This design was run with a modified .lib file in place of the original IHP SG13G2 PDK's. Gate delays, capacitances and power were changed (see the excerpt below), so these are not the results of the original IHP SG13G2. The PDK's .lef, .gds and wire RC files are unchanged.

**src/rtl/ncgb_pkg.sv**
```systemverilog
// ncgb_pkg: write-sampler FSM states and MBC register address nibbles shared with the
// bank-register file that consumes the write strobes.
package ncgb_pkg;

    typedef enum logic [1:0] {
        ST_IDLE,
        ST_LOW,
        ST_STUCK,
        ST_COMMIT
    } wr_state_t;

    localparam logic [3:0] ADDR_RAM_EN_0   = 4'h0;
    localparam logic [3:0] ADDR_RAM_EN_1   = 4'h1;
    localparam logic [3:0] ADDR_ROM_LO     = 4'h2;
    localparam logic [3:0] ADDR_ROM_HI     = 4'h3;
    localparam logic [3:0] ADDR_RAM_BANK_0 = 4'h4;
    localparam logic [3:0] ADDR_RAM_BANK_1 = 4'h5;
    localparam logic [3:0] ADDR_GAME_EN    = 4'hA;
    localparam logic [3:0] ADDR_GAME_SEL   = 4'hB;

endpackage

```
**src/rtl/ncgb_sync.sv**
```systemverilog
// ncgb_sync: DEPTH-flop synchronizer chain of width W; reset loads rst_val into every stage.
module ncgb_sync #(
    parameter int W     = 1,
    parameter int DEPTH = 2
) (
    input  logic         clk,
    input  logic         rst,
    input  logic [W-1:0] rst_val,
    input  logic [W-1:0] d,
    output logic [W-1:0] q
);

    logic [W-1:0] sync_q [DEPTH];

    always_ff @(posedge clk) begin
        if (rst) begin
            for (int i = 0; i < DEPTH; i++) sync_q[i] <= rst_val;
        end else begin
            sync_q[0] <= d;
            for (int i = 1; i < DEPTH; i++) sync_q[i] <= sync_q[i-1];
        end
    end

    assign q = sync_q[DEPTH-1];

endmodule

```
**src/rtl/gb_wr_sampler.sv**
```systemverilog
// gb_wr_sampler: turns asynchronous GB cartridge write cycles into single-cycle strobes.
// Optional NCGB_WR_DATA_VOTE_EN: latch data only when two consecutive synced samples agree.
module gb_wr_sampler
    import ncgb_pkg::*;
#(
    parameter int SYNC_STAGES = 2,
    parameter int MIN_LOW     = 2,
    parameter int MAX_LOW     = 64,
    parameter int CNT_W       = 7
) (
    input  logic       clk,
    input  logic       rst,
    input  logic       gb_wr_n,
    input  logic [3:0] gb_a,
    input  logic [7:0] gb_d,
    output logic       wr_stb,
    output logic [3:0] wr_addr,
    output logic [7:0] wr_data,
    output logic       busy,
    output logic [7:0] abort_cnt
);

    logic       wr_s;
    logic [3:0] a_s;
    logic [7:0] d_s;

    ncgb_sync #(.W(1), .DEPTH(SYNC_STAGES)) u_sync_wr (
        .clk(clk), .rst(rst), .rst_val(1'b1), .d(gb_wr_n), .q(wr_s)
    );
    ncgb_sync #(.W(4), .DEPTH(SYNC_STAGES)) u_sync_a (
        .clk(clk), .rst(rst), .rst_val(4'h0), .d(gb_a), .q(a_s)
    );
    ncgb_sync #(.W(8), .DEPTH(SYNC_STAGES)) u_sync_d (
        .clk(clk), .rst(rst), .rst_val(8'h00), .d(gb_d), .q(d_s)
    );

    wr_state_t        state_q, state_d;
    logic [CNT_W-1:0] low_cnt_q, low_cnt_d, cnt_inc;
    logic [3:0]       lat_a_q, lat_a_d, wr_addr_q, wr_addr_d;
    logic [7:0]       lat_d_q, lat_d_d, wr_data_q, wr_data_d, abort_q, abort_d;
    logic             wr_stb_q, wr_stb_d, abort, d_ok;

`ifdef NCGB_WR_DATA_VOTE_EN
    logic [7:0] d_prev_q;
    always_ff @(posedge clk) d_prev_q <= rst ? 8'h00 : d_s;
    assign d_ok = (d_s == d_prev_q);
`else
    assign d_ok = 1'b1;
`endif

    assign cnt_inc = low_cnt_q + 1'b1;

    always_comb begin
        state_d   = state_q;
        low_cnt_d = low_cnt_q;
        lat_a_d   = lat_a_q;
        lat_d_d   = lat_d_q;
        wr_stb_d  = 1'b0;
        wr_addr_d = wr_addr_q;
        wr_data_d = wr_data_q;
        abort     = 1'b0;
        case (state_q)
            ST_IDLE, ST_COMMIT: begin
                if (state_q == ST_COMMIT) begin
                    wr_stb_d  = 1'b1;
                    wr_addr_d = lat_a_q;
                    wr_data_d = lat_d_q;
                    state_d   = ST_IDLE;
                end
                // A new low cycle right behind a commit starts without a lost idle cycle
                if (!wr_s) begin
                    state_d   = ST_LOW;
                    low_cnt_d = CNT_W'(1);
                    lat_a_d   = a_s;
                    lat_d_d   = d_s;
                end
            end
            ST_LOW: begin
                if (wr_s) begin
                    state_d = (low_cnt_q >= CNT_W'(MIN_LOW)) ? ST_COMMIT : ST_IDLE;
                    abort   = (low_cnt_q < CNT_W'(MIN_LOW));
                end else begin
                    low_cnt_d = cnt_inc;
                    lat_d_d   = d_ok ? d_s : lat_d_q;
                    if (a_s != lat_a_q || cnt_inc >= CNT_W'(MAX_LOW)) begin
                        state_d = ST_STUCK;
                        abort   = 1'b1;
                    end
                end
            end
            default: state_d = wr_s ? ST_IDLE : ST_STUCK;
        endcase
        abort_d = (abort && abort_q != 8'hFF) ? abort_q + 1'b1 : abort_q;
    end

    always_ff @(posedge clk) begin
        if (rst) begin
            state_q   <= ST_IDLE;
            low_cnt_q <= '0;
            lat_a_q   <= '0;
            lat_d_q   <= '0;
            wr_stb_q  <= 1'b0;
            wr_addr_q <= '0;
            wr_data_q <= '0;
            abort_q   <= '0;
        end else begin
            state_q   <= state_d;
            low_cnt_q <= low_cnt_d;
            lat_a_q   <= lat_a_d;
            lat_d_q   <= lat_d_d;
            wr_stb_q  <= wr_stb_d;
            wr_addr_q <= wr_addr_d;
            wr_data_q <= wr_data_d;
            abort_q   <= abort_d;
        end
    end

    assign wr_stb    = wr_stb_q;
    assign wr_addr   = wr_addr_q;
    assign wr_data   = wr_data_q;
    assign busy      = (state_q != ST_IDLE);
    assign abort_cnt = abort_q;

endmodule

```
**config.mk**
```make
export PLATFORM = ihp-sg13g2
export DESIGN_NAME = gb_wr_sampler
export DESIGN_NICKNAME = d
export VERILOG_FILES = /design/src/rtl/ncgb_pkg.sv /design/src/rtl/ncgb_sync.sv /design/src/rtl/gb_wr_sampler.sv
export SDC_FILE = /design/constraint.sdc
export NUM_CORES = 1
export LEC_CHECK = 0
export ABC_AREA = 0
export BUFFER_PORTS_ARGS = -buffer_cell sg13g2_buf_2
export CAP_MARGIN = 20
export CORE_AREA = 25 25 179 182
export CTS_CLUSTER_SIZE = 4
export DETAILED_ROUTE_END_ITERATION = 6
export DIE_AREA = 0 0 204 207
export GPL_TIMING_DRIVEN = 0
export LIB_FILES = /design/modified/sg13g2_stdcell_typ_1p20V_25C.lib
export PLACE_DENSITY = 0.4
export SETUP_SLACK_MARGIN = 0.1
export SLEW_MARGIN = 10
export SYNTH_ARGS = -nofsm -noshare
export SYNTH_HDL_FRONTEND = slang
export SYNTH_SLANG_ARGS = --single-unit
```
**constraint.sdc**
```tcl
create_clock -name clk -period 3.03 [get_ports clk]
set_clock_uncertainty 0.15 [all_clocks]
set_input_delay 0.303 -clock clk [delete_from_list [all_inputs] [get_ports clk]]
set_output_delay 0.303 -clock clk [all_outputs]
set_load 0.02 [all_outputs]
```
**ihp-sg13g2_excerpts/config.mk**
```make
# From ihp-sg13g2/config.mk (excerpt)
# The design's config.mk overrides what is set with ?=.
export DONT_USE_CELLS += \
sg13g2_lgcp_1 \
sg13g2_sighold \
sg13g2_slgcp_1 \
sg13g2_dfrbp_2
export MIN_ROUTING_LAYER    ?= Metal2
export MAX_ROUTING_LAYER    ?= Metal5
```
**ihp-sg13g2_excerpts/tech.lef**
```lef
# From ihp-sg13g2/lef/sg13g2_tech.lef (excerpt)
LAYER Metal1
  TYPE ROUTING ;
  DIRECTION HORIZONTAL ;
  PITCH 0.42 ;
  WIDTH 0.16 ;
END Metal1
LAYER Metal2
  TYPE ROUTING ;
  DIRECTION VERTICAL ;
  PITCH 0.48 ;
  WIDTH 0.20 ;
END Metal2
LAYER Metal3
  TYPE ROUTING ;
  DIRECTION HORIZONTAL ;
  PITCH 0.42 ;
  WIDTH 0.20 ;
END Metal3
LAYER Metal4
  TYPE ROUTING ;
  DIRECTION VERTICAL ;
  PITCH 0.48 ;
  WIDTH 0.20 ;
END Metal4
LAYER Metal5
  TYPE ROUTING ;
  DIRECTION HORIZONTAL ;
  PITCH 0.42 ;
  WIDTH 0.20 ;
END Metal5
# From ihp-sg13g2/lef/sg13g2_stdcell.lef (excerpt)
SITE CoreSite
  CLASS CORE ;
  SIZE 0.48 BY 3.78 ;
END CoreSite
```
**ihp-sg13g2_excerpts/setRC.tcl**
```tcl
# From ihp-sg13g2/setRC.tcl (excerpt)
# kohm/um and pF/um, for estimates until the routed wires are extracted.
set_layer_rc -layer Metal2 -resistance 2.53519E-03 -capacitance 1.69121E-04
set_layer_rc -layer Metal3 -resistance 1.54329E-03 -capacitance 1.82832E-04
set_layer_rc -layer Metal4 -resistance 6.31424E-04 -capacitance 1.66454E-04
set_layer_rc -layer Metal5 -resistance 6.84051E-04 -capacitance 8.57431E-05
set_wire_rc -signal -resistance 2.07259E-03 -capacitance 1.73072E-04
set_wire_rc -clock -resistance 2.48603E-03 -capacitance 1.44812E-04
```
**ihp-sg13g2_excerpts/modified/cells.lib**
```liberty
/* Modified .lib (not the original IHP SG13G2 values) */
/* Excerpt of the modified library that the flow read. It holds, for a selection of cell families,
   the type with the most instances after synthesis of run 1. It also covers part of the worst setup
   path after layout of run 1. Some of that path's arcs have their delay table, with only the index
   points near the path's slews and loads. Where several tables fit an arc's edges, the slowest sets
   its delay; tables that set no delay on this path are left out. The other tables are samples, cut
   to their first index points. Everything else is left out. */
/* /design/modified/sg13g2_stdcell_typ_1p20V_25C.lib (modified) */
library (sg13g2_stdcell_typ_1p20V_25C) {
  delay_model : table_lookup;
  capacitive_load_unit (1,pf);
  leakage_power_unit : "1pW";
  time_unit : "1ns";
  voltage_unit : "1V";
  nom_voltage : 1.2;
  power_lut_template (POWER_7x7ds1) {
    variable_1 : input_transition_time;
    variable_2 : total_output_net_capacitance;
  }
  lu_table_template (TIMING_DELAY_7x7ds1) {
    variable_1 : input_net_transition;
    variable_2 : total_output_net_capacitance;
  }
  power_lut_template (passive_POWER_7x1ds1) {
    variable_1 : input_transition_time;
  }
  cell (sg13g2_a21oi_1) {
    area : 9.072;
    cell_leakage_power : 106.464;
    pin (Y) {
      direction : "output";
      function : "!((A1*A2)+B1)";
      timing () {
        related_pin : "A1";
        timing_sense : negative_unate;
        timing_type : combinational;
        cell_rise (TIMING_DELAY_7x7ds1) {
          index_1 ("0.0186, 0.0966");
          index_2 ("0.001, 0.0234");
          values ( \
            "0.0487866, 0.185851", \
            "0.0755537, 0.219608" \
          );
        }
      }
    }
    pin (A1) {
      direction : "input";
      capacitance : 0.00259197;
      rise_capacitance : 0.00256789;
      fall_capacitance : 0.00261605;
    }
    pin (A2) {
      direction : "input";
      capacitance : 0.00262256;
      rise_capacitance : 0.00266241;
      fall_capacitance : 0.00258272;
    }
    pin (B1) {
      direction : "input";
      capacitance : 0.00247533;
      rise_capacitance : 0.00253597;
      fall_capacitance : 0.0024147;
    }
  }
  cell (sg13g2_and2_1) {
    area : 9.072;
    cell_leakage_power : 132.106;
    pin (X) {
      direction : "output";
      function : "(A*B)";
      timing () {
        related_pin : "A";
        timing_sense : positive_unate;
        timing_type : combinational;
        cell_rise (TIMING_DELAY_7x7ds1) {
          index_1 ("0.0186, 0.0966, 0.174");
          index_2 ("0.001, 0.0234, 0.039");
          values ( \
            "0.107402, 0.218833, 0.289632", \
            "0.159549, 0.272557, 0.343233", \
            "0.19377, 0.308116, 0.379158" \
          );
        }
      }
    }
    pin (A) {
      direction : "input";
      capacitance : 0.00259341;
      rise_capacitance : 0.00259526;
      fall_capacitance : 0.00259155;
    }
    pin (B) {
      direction : "input";
      capacitance : 0.00258684;
      rise_capacitance : 0.00264129;
      fall_capacitance : 0.00253239;
    }
  }
  cell (sg13g2_buf_1) {
    area : 7.2576;
    cell_leakage_power : 168.785;
    pin (X) {
      direction : "output";
      function : "A";
      timing () {
        related_pin : "A";
        timing_sense : positive_unate;
        timing_type : combinational;
        cell_fall (TIMING_DELAY_7x7ds1) {
          index_1 ("0.0186, 0.0966");
          index_2 ("0.0234, 0.039, 0.0648");
          values ( \
            "0.102496, 0.135635, 0.19016", \
            "0.135029, 0.168231, 0.222799" \
          );
        }
      }
    }
    pin (A) {
      direction : "input";
      capacitance : 0.00205968;
      rise_capacitance : 0.00208638;
      fall_capacitance : 0.00203299;
    }
  }
  cell (sg13g2_dfrbpq_1) {
    area : 48.9888;
    cell_leakage_power : 505.411;
    pin (Q) {
      direction : "output";
      function : "IQ";
      timing () {
        related_pin : "CLK";
        timing_sense : non_unate;
        timing_type : rising_edge;
        cell_rise (TIMING_DELAY_7x7ds1) {
          index_1 ("0.0186, 0.0966, 0.174");
          index_2 ("0.0234, 0.039");
          values ( \
            "0.248143, 0.296657", \
            "0.290866, 0.33951", \
            "0.31948, 0.368112" \
          );
        }
      }
    }
    pin (CLK) {
      direction : "input";
      capacitance : 0.00285277;
      rise_capacitance : 0.00305843;
      fall_capacitance : 0.00261283;
      internal_power () {
        rise_power (passive_POWER_7x1ds1) {
          index_1 ("0.0186, 0.0966, 0.174");
          values ( \
            "0.0111573, 0.0107671, 0.0107938" \
          );
        }
      }
    }
    pin (D) {
      direction : "input";
      capacitance : 0.00146221;
      rise_capacitance : 0.00145182;
      fall_capacitance : 0.00147261;
    }
    pin (RESET_B) {
      direction : "input";
      capacitance : 0.00523926;
      rise_capacitance : 0.00524949;
      fall_capacitance : 0.00523073;
    }
    ff (IQ,IQN) {
      clear : "RESET_B'";
      clocked_on : "CLK";
      next_state : "D";
    }
  }
  cell (sg13g2_inv_1) {
    area : 5.4432;
    cell_leakage_power : 104.585;
    pin (Y) {
      direction : "output";
      function : "!(A)";
      timing () {
        related_pin : "A";
        timing_sense : negative_unate;
        timing_type : combinational;
        cell_rise (TIMING_DELAY_7x7ds1) {
          index_1 ("0.0186, 0.0966");
          index_2 ("0.001, 0.0234");
          values ( \
            "0.0248833, 0.102725", \
            "0.0481984, 0.154129" \
          );
        }
      }
    }
    pin (A) {
      direction : "input";
      capacitance : 0.00289612;
      rise_capacitance : 0.00294839;
      fall_capacitance : 0.00284387;
    }
  }
  cell (sg13g2_mux2_1) {
    area : 18.144;
    cell_leakage_power : 317.777;
    pin (X) {
      direction : "output";
      function : "(!S*A0)+(S*A1)";
      timing () {
        related_pin : "S";
        timing_sense : negative_unate;
        timing_type : combinational;
        when : "(A0 * !A1)";
        cell_fall (TIMING_DELAY_7x7ds1) {
          index_1 ("0.0966, 0.174, 0.3294");
          index_2 ("0.001, 0.0234");
          values ( \
            "0.20467, 0.283216", \
            "0.229987, 0.308392", \
            "0.266301, 0.344818" \
          );
        }
      }
    }
    pin (A0) {
      direction : "input";
      capacitance : 0.00236347;
      rise_capacitance : 0.00239956;
      fall_capacitance : 0.00232737;
    }
    pin (A1) {
      direction : "input";
      capacitance : 0.00245192;
      rise_capacitance : 0.00248787;
      fall_capacitance : 0.00241597;
    }
    pin (S) {
      direction : "input";
      capacitance : 0.00429276;
      rise_capacitance : 0.0043321;
      fall_capacitance : 0.00425343;
    }
  }
  cell (sg13g2_nand2_1) {
    area : 7.2576;
    cell_leakage_power : 98.3072;
    pin (Y) {
      direction : "output";
      function : "!(A*B)";
      internal_power () {
        related_pin : "B";
        rise_power (POWER_7x7ds1) {
          index_1 ("0.0186, 0.0966, 0.174");
          index_2 ("0.001, 0.0234");
          values ( \
            "0.00153452, 0.00165058", \
            "0.00141451, 0.0015435", \
            "0.00150603, 0.00149498" \
          );
        }
      }
    }
    pin (A) {
      direction : "input";
      capacitance : 0.00230874;
      rise_capacitance : 0.00234211;
      fall_capacitance : 0.00227538;
    }
    pin (B) {
      direction : "input";
      capacitance : 0.0023825;
      rise_capacitance : 0.00247682;
      fall_capacitance : 0.00228816;
    }
  }
  cell (sg13g2_nand3_1) {
    area : 9.072;
    pin (Y) {
      direction : "output";
      function : "!(A*B*C)";
      timing () {
        related_pin : "B";
        timing_sense : negative_unate;
        timing_type : combinational;
        cell_fall (TIMING_DELAY_7x7ds1) {
          index_1 ("0.0966, 0.174");
          index_2 ("0.001, 0.0234");
          values ( \
            "0.116572, 0.327906", \
            "0.141762, 0.374278" \
          );
        }
      }
    }
    pin (A) {
      direction : "input";
      capacitance : 0.00230382;
      rise_capacitance : 0.00233259;
      fall_capacitance : 0.00227504;
    }
    pin (B) {
      direction : "input";
      capacitance : 0.00240759;
      rise_capacitance : 0.00249193;
      fall_capacitance : 0.00232326;
    }
    pin (C) {
      direction : "input";
      capacitance : 0.00238334;
      rise_capacitance : 0.0024802;
      fall_capacitance : 0.00228647;
    }
  }
  cell (sg13g2_nor2b_1) {
    area : 9.072;
    cell_leakage_power : 132.863;
    pin (Y) {
      direction : "output";
      function : "!(A+!B_N)";
      internal_power () {
        related_pin : "B_N";
        rise_power (POWER_7x7ds1) {
          index_1 ("0.0186, 0.0966, 0.174");
          index_2 ("0.001, 0.0234, 0.039");
          values ( \
            "0.00510803, 0.00530384, 0.00528986", \
            "0.0049914, 0.00524203, 0.00535171", \
            "0.00495235, 0.00518256, 0.00519055" \
          );
        }
      }
    }
    pin (A) {
      direction : "input";
      capacitance : 0.00315736;
      rise_capacitance : 0.00323717;
      fall_capacitance : 0.00307755;
    }
    pin (B_N) {
      direction : "input";
      capacitance : 0.0024472;
      rise_capacitance : 0.00247982;
      fall_capacitance : 0.0024146;
    }
  }
  cell (sg13g2_nor3_1) {
    area : 9.072;
    pin (Y) {
      direction : "output";
      function : "!(A+B+C)";
      timing () {
        related_pin : "B";
        timing_sense : negative_unate;
        timing_type : combinational;
        cell_rise (TIMING_DELAY_7x7ds1) {
          index_1 ("0.174, 0.3294");
          index_2 ("0.001, 0.0234");
          values ( \
            "0.148398, 0.429176", \
            "0.176142, 0.495298" \
          );
        }
      }
    }
    pin (A) {
      direction : "input";
      capacitance : 0.00325186;
      rise_capacitance : 0.00320774;
      fall_capacitance : 0.00329597;
    }
    pin (B) {
      direction : "input";
      capacitance : 0.00326404;
      rise_capacitance : 0.00325366;
      fall_capacitance : 0.00327443;
    }
    pin (C) {
      direction : "input";
      capacitance : 0.00313066;
      rise_capacitance : 0.00321427;
      fall_capacitance : 0.00304705;
    }
  }
  cell (sg13g2_nor4_2) {
    area : 21.7728;
    pin (Y) {
      direction : "output";
      function : "!(A+B+C+D)";
      timing () {
        related_pin : "A";
        timing_sense : negative_unate;
        timing_type : combinational;
        cell_fall (TIMING_DELAY_7x7ds1) {
          index_1 ("0.0966, 0.174, 0.3294, 0.6408");
          index_2 ("0.001, 0.0468, 0.078");
          values ( \
            "0.081034, 0.174208, 0.223689", \
            "0.108337, 0.224078, 0.280446", \
            "0.146492, 0.300548, 0.37073", \
            "0.198454, 0.41276, 0.507834" \
          );
        }
      }
    }
    pin (A) {
      direction : "input";
      capacitance : 0.00621959;
      rise_capacitance : 0.00614774;
      fall_capacitance : 0.00629143;
    }
    pin (B) {
      direction : "input";
      capacitance : 0.00617453;
      rise_capacitance : 0.00615579;
      fall_capacitance : 0.00619326;
    }
    pin (C) {
      direction : "input";
      capacitance : 0.00612582;
      rise_capacitance : 0.00615616;
      fall_capacitance : 0.00609549;
    }
    pin (D) {
      direction : "input";
      capacitance : 0.00597669;
      rise_capacitance : 0.00617617;
      fall_capacitance : 0.0057772;
    }
  }
  cell (sg13g2_o21ai_1) {
    area : 9.072;
    cell_leakage_power : 230.485;
    pin (Y) {
      direction : "output";
      function : "!((A1+A2)*B1)";
      timing () {
        related_pin : "A1";
        timing_sense : negative_unate;
        timing_type : combinational;
        cell_rise (TIMING_DELAY_7x7ds1) {
          index_1 ("0.0186, 0.0966");
          index_2 ("0.001, 0.0234");
          values ( \
            "0.062831, 0.210209", \
            "0.0896274, 0.24067" \
          );
        }
      }
    }
    pin (A1) {
      direction : "input";
      capacitance : 0.00269724;
      rise_capacitance : 0.00277134;
      fall_capacitance : 0.00262314;
    }
    pin (A2) {
      direction : "input";
      capacitance : 0.00267248;
      rise_capacitance : 0.00282203;
      fall_capacitance : 0.00252293;
    }
    pin (B1) {
      direction : "input";
      capacitance : 0.0025677;
      rise_capacitance : 0.0026397;
      fall_capacitance : 0.00249571;
    }
  }
  cell (sg13g2_or2_1) {
    area : 9.072;
    cell_leakage_power : 166.598;
    pin (X) {
      direction : "output";
      function : "(A+B)";
      timing () {
        related_pin : "A";
        timing_sense : positive_unate;
        timing_type : combinational;
        cell_rise (TIMING_DELAY_7x7ds1) {
          index_1 ("0.0186, 0.0966");
          index_2 ("0.001, 0.0234");
          values ( \
            "0.0772224, 0.167607", \
            "0.128137, 0.219238" \
          );
        }
      }
    }
    pin (A) {
      direction : "input";
      capacitance : 0.00291312;
      rise_capacitance : 0.00290197;
      fall_capacitance : 0.00292426;
    }
    pin (B) {
      direction : "input";
      capacitance : 0.0027106;
      rise_capacitance : 0.00277177;
      fall_capacitance : 0.00264942;
    }
  }
  cell (sg13g2_tiehi) {
    area : 7.2576;
    cell_leakage_power : 106.261;
    pin (L_HI) {
      direction : "output";
      function : "1";
    }
  }
  cell (sg13g2_xnor2_1) {
    area : 14.5152;
    cell_leakage_power : 288.255;
    pin (Y) {
      direction : "output";
      function : "!(A^B)";
      timing () {
        related_pin : "A";
        timing_sense : non_unate;
        timing_type : combinational;
        cell_rise (TIMING_DELAY_7x7ds1) {
          index_1 ("0.0186, 0.0966, 0.174");
          index_2 ("0.001, 0.0234, 0.039");
          values ( \
            "0.0870338, 0.298264, 0.442155", \
            "0.1311, 0.349733, 0.494206", \
            "0.158476, 0.394187, 0.539909" \
          );
        }
      }
    }
    pin (A) {
      direction : "input";
      capacitance : 0.00562179;
      rise_capacitance : 0.00565498;
      fall_capacitance : 0.0055886;
    }
    pin (B) {
      direction : "input";
      capacitance : 0.00508831;
      rise_capacitance : 0.00510961;
      fall_capacitance : 0.00506701;
    }
  }
}
```
# results with the modified .lib
== Use of the excerpt's cells after synthesis of run 1 ==
{| class="wikitable"
|+ Instances and area
! cell type !! number !! area of all instances (um^2)
|-
| dfrbpq_1 || 68 || 3,331.2
|-
| nand2_1 || 46 || 333.8
|-
| nor2b_1 || 39 || 353.8
|-
| a21oi_1 || 26 || 235.9
|-
| buf_1 || 15 || 108.9
|-
| mux2_1 || 11 || 199.6
|-
| o21ai_1 || 10 || 90.7
|-
| nand3_1 || 7 || 63.5
|-
| nor3_1 || 7 || 63.5
|-
| xnor2_1 || 4 || 58.1
|-
| and2_1 || 4 || 36.3
|-
| or2_1 || 4 || 36.3
|-
| inv_1 || 4 || 21.8
|-
| nor4_2 || 1 || 21.8
|-
| tiehi || 1 || 7.3
|-
| types not in the excerpt (13) || 41 || 393.6
|-
| total || 288 || 5,356.0
|}

== Worst setup path after layout of run 1, arc by arc ==
With extracted wires. A load is pins plus wire; the timer also models wire resistance, so a delay can differ from the table's value at that load.

* Kind: reg-to-reg
* Launch clock arrival: 0.2592 ns

{| class="wikitable"
|+ Arcs
! cell type !! arc !! edges !! input wire delay (ns) !! input slew (ns) !! fanout !! load (pF) !! cell delay (ns) !! output arrival (ns)
|-
| dfrbpq_1 || CLK to Q || rise to rise || 0.0000 || 0.0260 || 7 || 0.0308 || 0.2749 || 0.5341
|-
| nand3_1 || B to Y || rise to fall || 0.0004 || 0.1460 || 3 || 0.0129 || 0.2518 || 0.7863
|-
| nor3_1 || B to Y || fall to rise || 0.0001 || 0.2015 || 1 || 0.0073 || 0.2344 || 1.0208
|-
| nor4_2 || A to Y || rise to fall || 0.0000 || 0.1947 || 2 || 0.0110 || 0.1397 || 1.1606
|-
| buf_1 || A to X || fall to fall || 0.0001 || 0.0914 || 8 || 0.0378 || 0.1630 || 1.3237
|-
| nor4_1 || B to Y || fall to rise || 0.0008 || 0.1164 || 1 || 0.0070 || 0.2807 || 1.6051
|-
| mux2_1 || S to X || rise to fall || 0.0001 || 0.2578 || 1 || 0.0039 || 0.2598 || 1.8650
|}

* Arrival: 1.8651 ns
* Required time: 3.0025 ns
* Setup slack: 1.1375 ns

# results with the modified .lib
==> flow_summary.ini, run 1 <==
[pwr]
comb_power_share_pct = 2.2
power-per-cell-area_nw_per_um2 = 382
internal_power_mw = 2.35
irDropWorstVdd_v = 0.00573
switchingPower_uw = 358
power.share.clock_pct = 51.5
p_seq_share_pct = 46.2
finalPower_mw = 2.71
p_leak_nw = 1900
power.share.switching_pct = 13.2

[timing]
tightest_slew_ns = 0.600
slew_violations = 0
drv_fanout = 1
slew_headroom_pct = 76.1
fin_crit_sh_pct = 62.5
hold_violations = 0
tns_ns = 0
fmax_mhz = 528
fin_ws_ns = 1.14
period_minus_slack_ns = 1.89
rsz0062_at_grt = no
hold_slack_ns = 0.0627
finalSetupViolations = 0

[floorplan]
fp.coreArea_um2 = 23700
initial_utilization_pct = 22.6
die_h_um = 207
io_pins = 37
tap_cells = 0
die_x_um = 204
core.rowCount = 41
dieArea_um2 = 42200

[synth]
synth.avg_cell_area_um2 = 18.6
synth_commonest_cells = dfrbpq_1 (68), nand2_1 (46), nor2b_1 (39), a21oi_1 (26), nor2_1 (19)
syn-cell-area_um2 = 5360
ys_seq_area_share_pct = 62.2
yosys_most_used_dff = dfrbpq_1
yosys.area.top_type = dfrbpq_1
synth-seq-cells = 68
synth_area_leaders = dfrbpq_1 (62%), nor2b_1 (6.6%), nand2_1 (6.2%), a21oi_1 (4.4%), mux2_1 (3.7%)
ys_warn_count = 1
synth_top_cell_area_share_pct = 62.2
synth.most_common_cell = dfrbpq_1
synthCells = 288
synth.distinct_cells = 28

[cells_and_area]
final_nets = 439
instances_no_fill = 434
final_util_pct = 29.8
area_growth_pct = 32.2
drive_gt1_share_pct = 12.9
antenna_cells = 0
finalInstanceArea_um2 = 7080

[run_status]
violations = max-fanout violations
outcome = finished with violations

[flow_run]
max-cap-violations = 0

[drt]
wire_per_inst_um = 22.6
drt_iter0_markers = 65
drt_wl_total_um = 9800
vias = 2150
drc_errors = 0
postRouteAntennaNets = 0
viasPerCell = 4.95
first_pass_iters = 4

[global_route]
antenna_found_initial = 0
grt-ovfl-total = 0
grt_pass1_vias = 2341
grt_max_degree = 17
grt_pass1_wl_um = 15100
grt_use_total_pct = 3.29

[place]
place.gp.congestion = 0.484
dpl.cell_count = 405
pre_cts_ws_ns = 1.18
place.port_buffers = 35
post_dp_cell_area_um2 = 6270
dp_hpwl_um = 7470

[critical_path]
worstPathMaxFanout = 8
worstPathArrival_ns = 1.87
crit_required_ns = 3.00
cp-start-kind = register
critPathKind = register to register
cp-end-kind = register
r2r_setup_slack_ns = 1.14

[clock_tree]
cts_setup_buffers = 0
clock_latency_ns = 0.26
cts_root_buf = buf_8
clk_pin_slew_ns = 0.03
hold_buffers = 0
cts-resized-gates = 0
cts_tree = built
numCtsBuffers = 17
htreeDepth = 4
clkSinkCount = 68
clk_path_buf_depth = 2

[hold_path]
min_path_type = input pin to register
==> routing by layer <==
layer	global-route usage [%]	routed length (um)	vias to the layer above	share of wire, %
Metal5	0	0	-	0
Metal2	7.82	5200	909	53
Metal3	5.58	4570	10	47
Metal4	0	24	0	0.24
Metal1	-	-	1231	-
==> cell families (layout without fill, tap and decap cells) <==
logic type	after synthesis	in the layout	synth area share, %
AND/OR/NAND/NOR	145	145	23.4
flip-flops	68	68	62.2
AO/OA/AOI/OAI	40	40	7.01
buffers and inverters	19	98	2.44
multiplexers	11	11	3.73
XOR/XNOR	4	4	1.08
other	1	68	0.136
==> worst paths after layout <==
kind,start,endpoint,cells after the start
worst min-delay path,gb_d[3],u_sync_d.sync_q[0][3],2
worst max-delay path,low_cnt_q[1],abort_cnt[6],6
worst min register to register,u_sync_d.sync_q[0][2],u_sync_d.sync_q[1][2],1
worst max register to register,low_cnt_q[1],abort_cnt[6],6
==> final cells by class <==
cell class	instances	area (um^2)
buffer	15	109
clock buffer	17	749
clock inverter	12	65.3
fill	1620	16600
inverter	4	21.8
multi-input combinational	200	1890
sequential	68	3330
tie	68	494
timing repair buffer	50	426
==> cells in the final DEF, fill, tap and decap left out, types with 4 or more instances in the layout <==
cell	n
and2_1	4
nand2b_1	5
nand2_1	46
nor2b_1	39
buf_2	35
nor3_1	7
mux2_1	11
nand3_1	7
a21oi_1	26
tiehi	68
nor2_1	19
buf_1	30
dfrbpq_1	68
buf_16	16
or2_1	4
o21ai_1	10
inv_1	16
xnor2_1	4
==> registers in the layout (all words and copies together), names as in the netlist, 4 cells and up <==
register and count:
u_sync_a.sync_q 8, low_cnt_q 7, wr_addr 4, lat_d_q 8
wr_data 8, lat_a_q 4, u_sync_d.sync_q 16, abort_cnt 8
==> power groups by stage <==
stage / clock [mW] / combinational (mW) / sequential (mW)
2_1_floorplan: 0 / 0.0385 / 1.26
3_3_place_gp: 0 / 0.0573 / 1.26
3_5_place_dp: 0 / 0.0616 / 1.26
4_1_cts: 1.42 / 0.0618 / 1.25
5_1_grt: 1.46 / 0.0700 / 1.25
6_report: 1.40 / 0.0607 / 1.25
==> critical path, stage by stage (launching register included) <==
cell and delay, ns:
dfrbpq_1 0.27, nand3_1 0.25, nor3_1 0.23, nor4_2 0.14
buf_1 0.16, nor4_1 0.28, mux2_1 0.26
(Power assumes the default switching activity.)
==> run 2, diff against run 1 <==
PLACE_DENSITY = 0.42   (was 0.4)
clock period = 1.5 ns   (was 3.03 ns; I/O delays follow)
# results with the modified .lib
==> run 2 against run 1 <==
Compared with the run above: clock power grew 100%; hold slack lost 0.026 ns; maximum frequency grew 14%; the run ends with max-fanout violations, negative setup slack unresolved; first-iteration DRC count grew 54%; wire length grew 12%; sequential share of layout area shrank 5.2 points; via count grew 16%; clock-buffer cell count is the same; design area grew 13%; power grew 100%; non-clock buffer count grew 84; critical endpoint is now low_cnt_q[6].
==> flow_summary.ini, run 2 (synthesis results as in run 1) <==
[place]
post_dp_cell_area_um2 = 6290
place.gp.congestion = 0.493
place.port_buffers = 35
dp_hpwl_um = 7590
dpl.cell_count = 405

[drt]
metal4_length_um = 87
drt_iter0_markers = 100
vias = 2490
drt_wl_total_um = 11000
drc_errors = 0
postRouteAntennaNets = 0
viasPerCell = 4.81
first_pass_iters = 5
wire_per_inst_um = 21.2
dr_wl_metal3_um = 4830
metal2_length_um = 6050

[timing]
hold_violations = 0
fin_ws_ns = -0.163
period_minus_slack_ns = 1.66
fmax_mhz = 601
rsz0062_at_grt = yes
slew_headroom_pct = 90.6
slew_violations = 0
drv_fanout = 1
tightest_slew_ns = 0.235
fin_crit_sh_pct = 111
finalSetupViolations = 11
tns_ns = -0.869

[global_route]
metal2_usage_pct = 9.07
use_metal4_pct = 0
grt_pass1_wl_um = 16800
busiest_layer = Metal2
grt-ovfl-total = 0
grt_max_degree = 17
grt_use_total_pct = 3.59
grt_pass1_vias = 2598
antenna_found_initial = 0
grt_use_metal3_pct = 5.70

[critical_path]
critPathTopFamily = simple AND/OR/NAND/NOR gates
crit_required_ns = 1.48
cp-start-kind = register
critPathBufInv = 8
worstPathArrival_ns = 1.64
worstPathCellList = nand3_1 -> buf_1 -> buf_2 -> buf_1 -> buf_2 -> buf_1 -> buf_1 -> buf_1 -> buf_2 -> or4_1 -> nand2b_1 -> a22oi_1 -> nor2_1
r2r_setup_slack_ns = -0.16
crit_slowest_cell = or4_1
critPathKind = register to register
worstPathMaxFanout = 3
slowest_delay_ns = 0.24
cp-end-kind = register
path_common_cell = buf_1

[clock_tree]
clk_pin_slew_ns = 0.03
htreeDepth = 4
clkSinkCount = 68
cts_tree = built
numCtsBuffers = 17
cts_root_buf = buf_8
clock_latency_ns = 0.27
clk_path_buf_depth = 2

[cells_and_area]
area_growth_pct = 50.0
final_nets = 523
drive_gt1_share_pct = 21.4
instances_no_fill = 518
top_register = u_sync_d.sync_q
most-common-layout-cells = buf_1 (79), tiehi (68), buf_2 (53)
mostFrequentLayoutCell = buf_1
finalInstanceArea_um2 = 8040
largest_register_ff_count = 16
antenna_cells = 0
fillCellCount = 1553

[run_status]
violations = max-fanout violations, negative setup slack
outcome = finished with violations

[floorplan]
initial_utilization_pct = 22.6
dieArea_um2 = 42200
tap_cells = 0
die_h_um = 207
die_x_um = 204
core.rowCount = 41
fp.coreArea_um2 = 23700
io_pins = 37

[pwr]
irDropWorstVdd_v = 0.0142
finalPower_mw = 5.51
power-per-cell-area_nw_per_um2 = 685
p_leak_nw = 1820

[flow_run]
max-cap-violations = 0

[hold_path]
min_path_type = input pin to register
==> run 2: changes by cell type in the layout (fill, tap and decap cells not counted), sizes merged <==
| cell | previous run | this run |
|---|---|---|
| buf | 82 | 153 |
| dlygate4sd3 | 0 | 13 |
==> run 2: through the flow <==
stage | setup WS [ns] | util (%) | hold WS [ns]
floorplan | -0.0254 | - | 0.114
global placement | -0.449 | 26.1 | 0.148
detailed placement | -0.326 | 26.5 | 0.147
CTS | -0.0761 | 32.9 | 0.0229
global route | -0.303 | 33.9 | 0.0156
finish | -0.163 | 33.9 | 0.0370
==> run 2: area by class of cell <==
cell class	instances	area (um^2)	area share, %
Sequential cell	68	3360	41.8
Multi-Input combinational cell	200	1980	24.7
Timing Repair Buffer	134	1250	15.6
Clock buffer	17	749	9.32
Tie cell	68	494	6.14
Buffer	15	111	1.38
Clock inverter	12	65.3	0.813
Inverter	4	21.8	0.271
==> run 2: final timing paths <==
path,from,endpoint,cells after the start
hold reg to reg,u_sync_d.sync_q[0][1],u_sync_d.sync_q[1][1],1
setup reg to reg,low_cnt_q[2],low_cnt_q[6],13
setup / recovery,low_cnt_q[2],low_cnt_q[6],13
hold / removal,rst,abort_cnt[7],3
==> run 2: power breakdown <==
| group | switching [mW] | internal, mW | total, mW |
|---|---|---|---|
| combinational | 0.0777 | 0.0950 | 0.173 |
| sequential | 0.00828 | 2.52 | 2.53 |
| clock | 0.635 | 2.17 | 2.81 |
==> run 2: worst register-to-register path, stage delays in order (launching register included) <==
cell and delay, ns:
dfrbpq_2 0.21, nand3_1 0.16, buf_1 0.10, buf_2 0.07
buf_1 0.06, buf_2 0.07, buf_1 0.06, buf_1 0.06
buf_1 0.06, buf_2 0.07, or4_1 0.24, nand2b_1 0.07
a22oi_1 0.07, nor2_1 0.08
==> run 2: per-layer routing <==
| layer | vias to the layer above | share of wire (%) |
|---|---|---|
| Metal1 | 1399 | - |
| Metal3 | 23 | 44 |
| Metal4 | 0 | 0.79 |
| Metal2 | 1068 | 55 |
| Metal5 | - | 0 |
==> run 2: repair_timing <==
item | CTS | global route
setup endpoints to repair | 28 | 35
pin swaps | 23 | 31
setup buffers | 49 | 22
hold endpoints to repair | 13 | 0
hold buffers | 13 | 0
gates resized for setup | 25 | 21
